--- src/rtl/pong_pkg.sv ---
// rtl/pong_pkg.sv - panel geometry and scan-state encoding; HUB75_GHOST_BLANK_EN adds ST_BLANK
package pong_pkg;
  localparam int MATRIX_W  = 64;
  localparam int MATRIX_H  = 64;
  localparam int SCAN_ROWS = 32;
  localparam int COL_W     = $clog2(MATRIX_W);
  localparam int ROW_W     = $clog2(SCAN_ROWS);

`ifdef HUB75_GHOST_BLANK_EN
  typedef enum logic [2:0] {ST_IDLE, ST_SHIFT, ST_WAIT, ST_LATCH, ST_BLANK} scan_state_t;
`else
  typedef enum logic [1:0] {ST_IDLE, ST_SHIFT, ST_WAIT, ST_LATCH} scan_state_t;
`endif
endpackage

--- src/rtl/hub75_shift_ctrl.sv ---
// rtl/hub75_shift_ctrl.sv - three-phase column sequencer: address, capture pixel pair, pulse hub_clk
module hub75_shift_ctrl
  import pong_pkg::*;
(
  input  logic             clk,
  input  logic             rst,
  input  logic             run,
  input  logic             fb_rdata_top,
  input  logic             fb_rdata_bot,
  output logic [COL_W-1:0] col,
  output logic             hub_r1,
  output logic             hub_r2,
  output logic             hub_clk,
  output logic             row_done
);
  logic [1:0] phase;

  always_ff @(posedge clk) begin
    if (rst) begin
      phase  <= 2'd0;
      col    <= '0;
      hub_r1 <= 1'b0;
      hub_r2 <= 1'b0;
    end else if (run) begin
      if (phase == 2'd2) begin
        phase <= 2'd0;
        col   <= col + COL_W'(1);  // natural wrap 63 -> 0 ends the row
      end else begin
        phase <= phase + 2'd1;
      end
      if (phase == 2'd1) begin
        hub_r1 <= fb_rdata_top;
        hub_r2 <= fb_rdata_bot;
      end
    end else begin
      phase <= 2'd0;
      col   <= '0;
    end
  end

  assign hub_clk  = run && (phase == 2'd2);
  assign row_done = hub_clk && (col == COL_W'(MATRIX_W - 1));
endmodule

--- src/rtl/hub75_scanout.sv ---
// rtl/hub75_scanout.sv - HUB75 1/32-scan FSM with dwell timing; HUB75_GHOST_BLANK_EN adds ghost blanking
module hub75_scanout
  import pong_pkg::*;
#(
  parameter int DWELL     = 256,
  parameter int BLANK_CYC = 4
) (
  input  logic        clk,
  input  logic        rst,
  input  logic        enable,
  output logic [10:0] fb_addr,
  input  logic        fb_rdata_top,
  input  logic        fb_rdata_bot,
  output logic        hub_r1,
  output logic        hub_r2,
  output logic        hub_clk,
  output logic        hub_lat,
  output logic        hub_oe_n,
  output logic [4:0]  hub_addr,
  output logic        frame_done
);
  if (DWELL < 192 || DWELL > 4095 || BLANK_CYC < 1 || BLANK_CYC > 15 ||
      MATRIX_H != 2 * SCAN_ROWS) begin : g_cfg_check
    $error("hub75_scanout: illegal configuration");
  end

  localparam logic [11:0] DWELL_LAST = 12'(DWELL - 1);

  scan_state_t      state, state_next;
  logic [ROW_W-1:0] row;
  logic [COL_W-1:0] col;
  logic [11:0]      dwell_cnt;
  logic             first_row, stop_req, row_done, dwell_met, shift_run, scanning;

`ifdef HUB75_GHOST_BLANK_EN
  localparam logic [3:0]  BLANK_LAST = 4'(BLANK_CYC - 1);
  localparam scan_state_t ST_PRE_LATCH = ST_BLANK;
  logic [3:0] blank_cnt;
  logic       post_blank;
`else
  localparam scan_state_t ST_PRE_LATCH = ST_LATCH;
`endif

  hub75_shift_ctrl u_shift (
    .clk          (clk),
    .rst          (rst),
    .run          (shift_run),
    .fb_rdata_top (fb_rdata_top),
    .fb_rdata_bot (fb_rdata_bot),
    .col          (col),
    .hub_r1       (hub_r1),
    .hub_r2       (hub_r2),
    .hub_clk      (hub_clk),
    .row_done     (row_done)
  );

  assign fb_addr   = {row, col};
  // The first row after IDLE has nothing lit yet, so it skips the dwell wait.
  assign dwell_met = first_row || (dwell_cnt >= DWELL_LAST);
  assign scanning  = (state != ST_IDLE) && (state != ST_LATCH);

  always_comb begin
    state_next = state;
    shift_run  = 1'b0;
    hub_lat    = 1'b0;
    case (state)
      ST_IDLE:  if (enable) state_next = ST_SHIFT;
      ST_SHIFT: begin
        shift_run = 1'b1;
        if (row_done) state_next = dwell_met ? ST_PRE_LATCH : ST_WAIT;
      end
      ST_WAIT:  if (dwell_met) state_next = ST_PRE_LATCH;
`ifdef HUB75_GHOST_BLANK_EN
      ST_BLANK: if (blank_cnt == BLANK_LAST) state_next = ST_LATCH;
`endif
      ST_LATCH: begin
        hub_lat    = 1'b1;
        state_next = (stop_req || !enable) ? ST_IDLE : ST_SHIFT;
      end
      default:  state_next = ST_IDLE;
    endcase
  end

  always_ff @(posedge clk) begin
    if (rst) begin
      state      <= ST_IDLE;
      row        <= '0;
      dwell_cnt  <= '0;
      first_row  <= 1'b1;
      stop_req   <= 1'b0;
      hub_oe_n   <= 1'b1;
      hub_addr   <= '0;
      frame_done <= 1'b0;
`ifdef HUB75_GHOST_BLANK_EN
      blank_cnt  <= '0;
      post_blank <= 1'b0;
`endif
    end else begin
      state      <= state_next;
      frame_done <= 1'b0;
      if (dwell_cnt != 12'hFFF) dwell_cnt <= dwell_cnt + 12'd1;
      if (scanning && !enable) stop_req <= 1'b1;
      // Row select only moves while the panel is dark.
      if (state_next == ST_LATCH) begin
        hub_oe_n <= 1'b1;
        hub_addr <= row;
      end
      case (state)
        ST_IDLE: begin
          row       <= '0;
          dwell_cnt <= '0;
          first_row <= 1'b1;
          stop_req  <= 1'b0;
          hub_oe_n  <= 1'b1;
        end
        ST_LATCH: begin
          first_row  <= 1'b0;
          frame_done <= (row == ROW_W'(SCAN_ROWS - 1));
          dwell_cnt  <= '0;
          if (state_next == ST_IDLE) begin
            row <= '0;
          end else begin
            row <= row + ROW_W'(1);
`ifdef HUB75_GHOST_BLANK_EN
            post_blank <= 1'b1;
            blank_cnt  <= '0;
`else
            hub_oe_n   <= 1'b0;
`endif
          end
        end
        default: ;
      endcase
`ifdef HUB75_GHOST_BLANK_EN
      if (state_next == ST_BLANK) begin
        hub_oe_n  <= 1'b1;
        blank_cnt <= (state == ST_BLANK) ? blank_cnt + 4'd1 : 4'd0;
      end
      // Post-latch dark period overlaps the next row's shifting; dwell starts when it ends.
      if (post_blank) begin
        blank_cnt <= blank_cnt + 4'd1;
        if (blank_cnt == BLANK_LAST) begin
          post_blank <= 1'b0;
          hub_oe_n   <= 1'b0;
          dwell_cnt  <= '0;
        end
      end
`endif
    end
  end
endmodule

--- config.mk ---
export PLATFORM = ihp-sg13g2
export DESIGN_NAME = hub75_scanout
export DESIGN_NICKNAME = d
export VERILOG_FILES = /design/src/rtl/pong_pkg.sv /design/src/rtl/hub75_shift_ctrl.sv /design/src/rtl/hub75_scanout.sv
export SDC_FILE = /design/constraint.sdc
export NUM_CORES = 1
export LEC_CHECK = 0
export ABC_CLOCK_PERIOD_IN_PS = 1700
export BUFFER_PORTS_ARGS = -buffer_cell sg13g2_buf_2
export CORE_UTILIZATION = 56
export CTS_CLUSTER_SIZE = 5
export DETAILED_ROUTE_END_ITERATION = 10
export HOLD_SLACK_MARGIN = 0.02
export MAX_ROUTING_LAYER = Metal4
export PLACE_DENSITY = 0.8
export REMOVE_ABC_BUFFERS = 1
export SYNTH_ARGS = -nofsm -noshare
export SYNTH_HDL_FRONTEND = slang
export SYNTH_SLANG_ARGS = --single-unit
--- constraint.sdc ---
create_clock -name clk -period 1.7 [get_ports clk]
set_clock_uncertainty 0.15 [all_clocks]
set_input_delay 0.34 -clock clk [delete_from_list [all_inputs] [get_ports clk]]
set_output_delay 0.34 -clock clk [all_outputs]
set_load 0.02 [all_outputs]
==> metrics.txt, run 1 <==
Fillers=242; CTS Hold Buffers Added=0; drt total wl=a little under 5000 µm; Seq pwr share=0.735; Fin Hold WS=around 0.13 ns; total CTS buffers=9; Resize count post-CTS=0; Slew @ Worst Pin=around 0.33 ns; Synth top area share=0.567; commonest non-fill, non-tap cells in the layout=dfrbpq_1, tiehi, nor2_1, buf_2, nand2_1; Hold Fails Final Rpt=0; drt initial violations=46; Final GP Congestion=~0.53; ANT cells=0; maximum vdd ir drop=2.83 mV; leakage power=115 nW; area growth from synthesis to layout=19.2%; H-tree depth=3; Hold Path Depth=3; Max Cap Violations=0; reg2reg start=dwell_cnt[3]; Crit-path slowest cell=dfrbpq_1; first-pass GRT wire length=roughly 8000 µm; 1st-pass router iterations=4; Comb power frac=0.024; later-pin clock latency in the skew report=between 0.2 and 0.25 ns; FF-to-FF End=hub_addr[3]; power share of the clock group=0.240; DRC viols=0; Initial Util=0.603; PD cells=421 mW/mm²; r2r worst-path depth=6; initial antenna violation count=0; CP max FO=8; post-synthesis cell type count=26; core area=between 0.005 and 0.006 mm²; kind of start point of the critical path=flip-flop; yosys warns=1; placed insts=about 260; final setup vio count=0; Boundary Pins=27; die height=around 110 µm; nets=between 200 and 300; post-CTS setup buffer count=0; Clock Path Buffers=2; Seq/Total Area, Yosys=0.567; dominant cells by area after synthesis=dfrbpq_1, nor2_1, a21oi_1; biggest area consumer among synthesized cells=dfrbpq_1; Routed WL per cell=about 18 µm; #FFs+latches synth=38; Gate Count Post-Synth=193; Clock Pin Slew Worst Setup and Hold Paths=~0.04 ns; Avg Cell Area, Syn=between 15 and 20 µm²; die area=roughly 0.012 mm²; root buf cell=buf_4; row count=19; fin. max-slew vios=0; sw frac=0.140; crit end category=flip-flop; RSZ-0062 raised after global routing=false; worst hold start=fb_rdata_bot; critical path, cell by cell=nand3_1 > or3_1 > a22oi_1 > buf_1 > nand2b_1 > a21oi_1; Final period util=0.835; vias per cell=around 5.3; worst min path class=input port to flip-flop; share of cells above drive strength 1=0.139; vias in the first global route=1490; CTS tree=built; setup TNS=0 ns; synthesized cell area=between 0.003 and 0.004 mm²; WP data arrival=between 1 and 1.5 ns; NetSw=between 0.2 and 0.25 mW; Rel. slew slack=0.869; top achievable clock speed=between 700 and 800 MHz; DP Wirelength=~3600 µm; status=finished clean; fin crit period=roughly 1.4 ns; clock sinks=38; Int Power=around 1.4 mW; WP data required=1.66 ns; n_taps=0; Setup CP Type=flip-flop to flip-flop; largest net degree at the start of global routing=9; slowest stage delay, CP=roughly 0.22 ns; R2R setup slack=0.28 ns; Overflow after GRT=0; max-fanout violation count=0; total global-route track usage=0.0823; DR vias=approximately 1400; Die W=112 µm; WHS Endpoint=u_shift.hub_r2; antenna viol nets, final=0; Final Non-Filler Cells=~270; I/O Buffers=26
==> synthesized netlist by cell type, drive strengths merged <==
cell,number
xor2,5
or3,3
or4,1
a22oi,2
nand3,6
nand2b,15
nor2,27
inv,6
o21ai,8
nor2b,7
nand4,1
a21oi,18
nand3b,5
dfrbpq,38
tiehi,1
or2,2
nor3,10
nor4,3
buf,7
nand2,19
xnor2,7
and2,2
==> final cells by class <==
class	instances	area (µm²)	area share
inverters	6	32.7	0.00835
tie cells	38	276	0.0705
clock inverters	2	10.9	0.00278
repair buffers	32	279	0.0714
clock buffers	9	131	0.0334
flip-flops and latches	38	1860	0.476
multi-input cells	141	1320	0.338
==> sequential cells by signal, indices dropped and copies added, names as in the netlist <==
register / count
u_shift.hub_r2: 1
u_shift.col: 6
stop_req: 1
first_row: 1
u_shift.hub_r1: 1
row: 5
hub_addr: 5
hub_oe_n: 1
frame_done: 1
dwell_cnt: 12
u_shift.phase: 2
state: 2
==> through the flow <==
step | power [mW] | cell area (µm²) | setup WS (ns) | util
after floorplan | 1.25 | 3490 | 0.375 | -
after global placement | 1.26 | 3770 | 0.338 | 0.692
after detailed placement | 1.26 | 3770 | 0.291 | 0.692
after CTS | 1.66 | 3910 | 0.279 | 0.718
final | 1.65 | 3910 | 0.281 | 0.718
after global routing | 1.70 | 3910 | 0.151 | 0.718
==> power groups by stage <==
stage / combinational [mW] / sequential [mW] / clock [mW]
after floorplan: 0.0249 / 1.23 / 0
after global placement: 0.0389 / 1.23 / 0
after detailed placement: 0.0388 / 1.23 / 0
after CTS: 0.0390 / 1.21 / 0.410
after global routing: 0.0457 / 1.21 / 0.449
final: 0.0402 / 1.21 / 0.396
==> cells by family (layout without fill, tap and decap cells) <==
| kind of cell | Yosys count | count (layout) | synth area share |
|---|---|---|---|
| flops | 38 | 38 | 0.567 |
| simple gates | 101 | 101 | 0.271 |
| other cells | 1 | 38 | 0.00221 |
| compound gates | 28 | 28 | 0.0785 |
| xor+xnor | 12 | 12 | 0.0531 |
| buf+inv | 13 | 49 | 0.0282 |
==> worst max path at each step <==
| stage | from | endpoint | slack [ns] | cells past startpoint |
|---|---|---|---|---|
| CTS | dwell_cnt[3] | hub_addr[3] | 0.28 | 6 |
| finish | dwell_cnt[3] | hub_addr[3] | 0.28 | 6 |
| detailed placement | dwell_cnt[3] | hub_addr[3] | 0.29 | 6 |
| floorplan | dwell_cnt[1] | hub_addr[0] | 0.38 | 5 |
| global placement | u_shift.phase[1] | hub_addr[1] | 0.34 | 6 |
| global route | dwell_cnt[3] | hub_addr[1] | 0.15 | 6 |
==> critical path, delay by kind of cell (launching register included) <==
kind / cells / cell delay (ns)
flops: 1 / 0.22
simple gates: 3 / 0.53
buf+inv: 1 / 0.20
compound gates: 2 / 0.20
==> per-layer routing <==
layer	GRT usage	vias to the layer above	share of wire	wire length, µm
Metal2	0.140	605	0.53	2570
Metal4	0	0	0.017	84
Metal5	-	-	0	0
Metal1	-	780	-	-
Metal3	0.101	13	0.45	2180
(Power assumes the default switching activity.)
==> inputs of run 2 (changes only) <==
Settings changed: ABC_CLOCK_PERIOD_IN_PS 1700 to 1240, CORE_UTILIZATION 56 to 51, PLACE_DENSITY 0.8 to 0.77.
Clock period 1.7 ns to 1.24 ns, I/O delays scaled along.
==> run 2 against run 1 <==
Against the previous run:
- critical endpoint is now hub_addr[4]
- largest cell class unchanged
- flip-flop and latch count unchanged
- combinational power increased by 61%
- register-to-register slack got worse by 0.27 ns
- largest power group unchanged
- via count rose by 6.2%
==> metrics.txt, run 2 (synthesis results as in run 1) <==
later-pin clock latency in the skew report=0.22 ns (about the same); Final period util=0.993 (+0.158); WP data required=1.18 ns (-0.48 ns); Rel. slew slack=0.915 (+0.0453); I/O Buffers=26 (unchanged); placed insts=277 (+8.6%); core area=0.00602 mm² (+11%); Initial Util=0.545 (-0.0577); share of cells above drive strength 1=0.207 (+0.0676); status=finished clean; Crit-path slowest cell=dfrbpq_2; drt total wl=5200 µm (+7.5%); CTS Hold Buffers Added=0 (unchanged); Boundary Pins=27 (unchanged); area growth from synthesis to layout=29.6%; DR vias=1484 (+6.2%); kind of start point of the critical path=flip-flop; slowest stage delay, CP=0.20 ns (-0.02 ns); max FFs per register=12 (unchanged); top flop regs=dwell_cnt x12, u_shift.col x6; root buf cell=buf_4; total CTS buffers=9 (unchanged); drt initial violations=31 (-33%); H-tree depth=3 (unchanged); total global-route track usage=0.0773 (-0.00500); initial antenna violation count=0 (unchanged); Clock Path Buffers=2 (unchanged); Multi-input gate area=0.00136 mm² (+3.0%); 1st-pass router iterations=4 (unchanged); fin. max-slew vios=0 (unchanged); PD cells=532 mW/mm² (+26%); nets=305 (+13%); commonest non-fill, non-tap cells in the layout=tiehi, buf_1, buf_2; vias per cell=4.95 (-5.9%); Die W=115 µm (+3.3%); die height=115 µm (+3.3%); DRC viols=0 (unchanged); maximum vdd ir drop=4.13 mV (+46%); Final Non-Filler Cells=300 (+13%); RSZ-0062 raised after global routing=true; CP max FO=8 (unchanged); worst min path class=input port to flip-flop; design area=0.00425 mm² (+8.8%); critical path, cell by cell=nand3_1 > or3_1 > a22oi_1 > buf_4 > nand2_1 > a21oi_1; top achievable clock speed=812 MHz (+15%); commonest non-fill, non-tap cell in the layout=tiehi; antenna viol nets, final=0 (unchanged); first-pass GRT wire length=8400 µm (+3.1%); Setup CP Type=flip-flop to flip-flop; Max Cap Violations=0 (unchanged); clock sinks=38 (unchanged); Slew @ Worst Pin=0.214 ns (-0.114 ns); Storage cell area=0.00188 mm² (+0.78%); leakage power=130 nW (+13%); Hold Fails Final Rpt=0 (unchanged); Routed WL per cell=17.3 µm (-4.6%); WP data arrival=1.17 ns (-0.21 ns); max-fanout violation count=0 (unchanged); row count=20 (+1); fin crit period=1.23 ns (-0.188 ns); final setup vio count=0 (unchanged); vias in the first global route=1524 (+2.3%); Biggest register=dwell_cnt; Clock Pin Slew Worst Setup and Hold Paths=0.04 ns (about the same); Final GP Congestion=0.606 (+14%); crit end category=flip-flop; Overflow after GRT=0 (unchanged); n_taps=0 (unchanged); Fillers=293 (+21%); Placed Instance Area=0.00394 mm² (+4.5%); die area=0.0133 mm² (+6.7%); CTS tree=built; largest net degree at the start of global routing=9 (unchanged); final core utilization=0.706 (-0.0119); DP Wirelength=3860 µm (+7.0%); ANT cells=0 (unchanged)
[run 2: final timing paths]
kind	startpoint	endpoint	slack (ns)	depth (start not counted)
worst min register to register	stop_req	stop_req	0.14	2
worst max-delay path	dwell_cnt[5]	hub_addr[4]	0.009	6
worst max register to register	dwell_cnt[5]	hub_addr[4]	0.009	6
worst min-delay path	fb_rdata_bot	u_shift.hub_r2	0.06	3
[run 2: area by class of cell]
cell class,instances,area share
flip-flops and latches,38,0.441
clock inverters,2,0.00256
clock buffers,9,0.0307
multi-input cells,141,0.320
tie cells,38,0.0648
inverters,6,0.00810
repair buffers,66,0.133
[run 2: critical path: cells and delay by family, from the launching register on]
family          cells  cell delay, ns
compound gates      2            0.19
buf+inv             1            0.15
flops               1            0.20
simple gates        3            0.42
[run 2: stage by stage]
stage / power [mW] / hold slack [ns] / setup WS (ns) / TNS, ns
floorplan: 1.71 / 0.109 / -0.0847 / -0.459
global placement: 1.74 / 0.126 / 0.0462 / 0
detailed placement: 1.74 / 0.130 / -0.00231 / -0.00338
CTS: 2.28 / 0.0504 / 0.00467 / 0
global route: 2.34 / 0.0469 / -0.0976 / -0.646
finish: 2.26 / 0.0618 / 0.00888 / 0
[run 2: power breakdown]
group	switching [mW]	internal (mW)	total, mW
clock network	0.267	0.271	0.538
logic	0.0427	0.0220	0.0647
registers	0.00367	1.66	1.66
total	0.314	1.95	2.26
[run 2: what timing repair did]
item	in CTS	in global routing
hold endpoints to repair	0	0
setup buffers	3	9
pin swaps	4	11
resized for setup	2	23
endpoints found under the setup margin	4	19
[run 2: metal layers]
layer	vias to the layer above	global-route usage	wire [µm]
Metal4	0	0	42
Metal5	-	-	0
Metal2	631	0.145	3010
Metal3	9	0.0846	2150
Metal1	844	-	-
==> inputs of run 3 (changes only) <==
Settings changed: SETUP_SLACK_MARGIN set to 0.3.
==> run 3 against run 2 <==
Against the previous run:
- first-iteration DRC count grew to 3.9 times the previous value
- critical path type unchanged
- the flow now finishes with violations (negative setup slack)
- combinational power increased by 72%
- global-route usage is 1.4 points higher
==> metrics.txt, run 3 (synthesis results as in run 1) <==
status=finished with violations; violated checks=negative setup slack; 1st-pass router iterations=4 (unchanged); largest net degree at the start of global routing=9 (unchanged); Metal3 routed WL=3120 µm (+46%); ANT cells=0 (unchanged); DRC viols=0 (unchanged); drt initial violations=122 (+290%); total global-route track usage=0.0911 (+0.0138); Die W=115 µm (unchanged); top achievable clock speed=725 MHz (-11%); Clock Pin Slew Worst Setup and Hold Paths=0.05 ns (about the same); RSZ-0062 raised after global routing=true; crit end category=flip-flop; drt total wl=9120 µm (+75%); DP Wirelength=3860 µm (unchanged); H-tree depth=3 (unchanged); Routed WL per cell=26.9 µm (+55%); placed insts=277 (unchanged); vias in the first global route=1675 (+9.9%); top flop regs=dwell_cnt x12, u_shift.col x6; clock sinks=38 (unchanged); core area=0.00602 mm² (unchanged); Rel. slew slack=0.925 (+0.0100); antenna viol nets, final=0 (unchanged); I/O Buffers=26 (unchanged); row count=20 (unchanged); pre-CTS setup slack=-0.00231 ns (unchanged); reg2reg start=dwell_cnt[4]; root buf cell=buf_4; total power=2.34 mW (+3.3%); total CTS buffers=9 (unchanged); WP data required=1.17 ns (about the same); Hold Fails Final Rpt=0 (unchanged); commonest non-fill, non-tap cells in the layout=buf_1, tiehi, buf_8; Max Cap Violations=0 (unchanged); Boundary Pins=27 (unchanged); Initial Util=0.545 (unchanged); worst setup margin=-0.140 ns (-0.148 ns); later-pin clock latency in the skew report=0.23 ns (about the same); WP data arrival=1.31 ns (+0.14 ns); leakage power=101 nW (-23%); Final Non-Filler Cells=339 (+13%); fin crit period=1.38 ns (+0.148 ns); Clock Path Buffers=2 (unchanged); die area=0.0133 mm² (unchanged); n_taps=0 (unchanged); Metal4 wire length=986 µm (+2200%); Biggest register=dwell_cnt; maximum vdd ir drop=5.02 mV (+21%); commonest non-fill, non-tap cell in the layout=buf_1; fin. max-slew vios=0 (unchanged); CTS tree=built; final setup vio count=17 (+17); die height=115 µm (unchanged); share of cells above drive strength 1=0.428 (+0.221); vias per cell=5.77 (+17%); Slew @ Worst Pin=0.189 ns (-0.0251 ns); kind of start point of the critical path=flip-flop; area growth from synthesis to layout=65.3%; first-pass GRT wire length=9870 µm (+18%); Overflow after GRT=0 (unchanged); Final GP Congestion=0.606 (unchanged); DR vias=1955 (+32%); initial antenna violation count=0 (unchanged); Setup CP Type=flip-flop to flip-flop; worst min path class=input port to flip-flop; max-fanout violation count=0 (unchanged); nets=344 (+13%); crit path from=dwell_cnt[4]; max FFs per register=12 (unchanged); PD cells=431 mW/mm² (-19%); CP max FO=3 (-5); wl on Metal2=5010 µm (+66%); worst hold start=fb_rdata_top; CTS Hold Buffers Added=0 (unchanged); Final period util=1.11 (+0.120)
[run 3: per-layer routing]
metal   vias up  track usage  share of wire
Metal1      927            -              -
Metal3      123       0.0938           0.34
Metal5        -            -              0
Metal4        0      0.00211           0.11
Metal2      905        0.176           0.55
[run 3: area by class of cell]
class | instances | area [µm²]
clock buffer | 9 | 131
fill | 150 | 599
multi-input combinational | 141 | 1550
clock inverter | 2 | 10.9
tie | 38 | 276
inverter | 6 | 45.4
sequential | 38 | 1910
timing repair buffer | 105 | 1510
[run 3: per-stage QoR]
step                hold WS, ns  utilization  area, µm²  setup TNS, ns
global route             0.0282        0.901       5430          -3.07
detailed placement        0.130        0.654       3940       -0.00338
floorplan                 0.109            -       3490         -0.459
CTS                      0.0510        0.792       4770              0
global placement          0.126        0.654       3940              0
finish                   0.0520        0.901       5430          -1.34
[run 3: power breakdown]
part	switching, mW	internal, mW
clock	0.292	0.271
combinational	0.0629	0.0483
sequential	0.00482	1.66
[run 3: path summary, 6_finish.rpt]
check | end | slack (ns) | cells past startpoint
max reg2reg | dwell_cnt[2] | -0.14 | 7
min | u_shift.hub_r1 | 0.05 | 3
max | dwell_cnt[2] | -0.14 | 7
min reg2reg | stop_req | 0.15 | 2
[run 3: repair_timing]
item | in CTS | in global routing
resized for setup | 82 | 65
setup buffers | 32 | 19
pin swaps | 33 | 26
setup endpoints to repair | 47 | 57
[run 3: critical path, stage by stage (launching register included)]
cell and delay (ns):
dfrbpq_1 0.22, nand3_1 0.15, buf_2 0.14, nor4_2 0.20, buf_2 0.13, nand3b_1 0.09
xor2_1 0.08, nor2_1 0.10
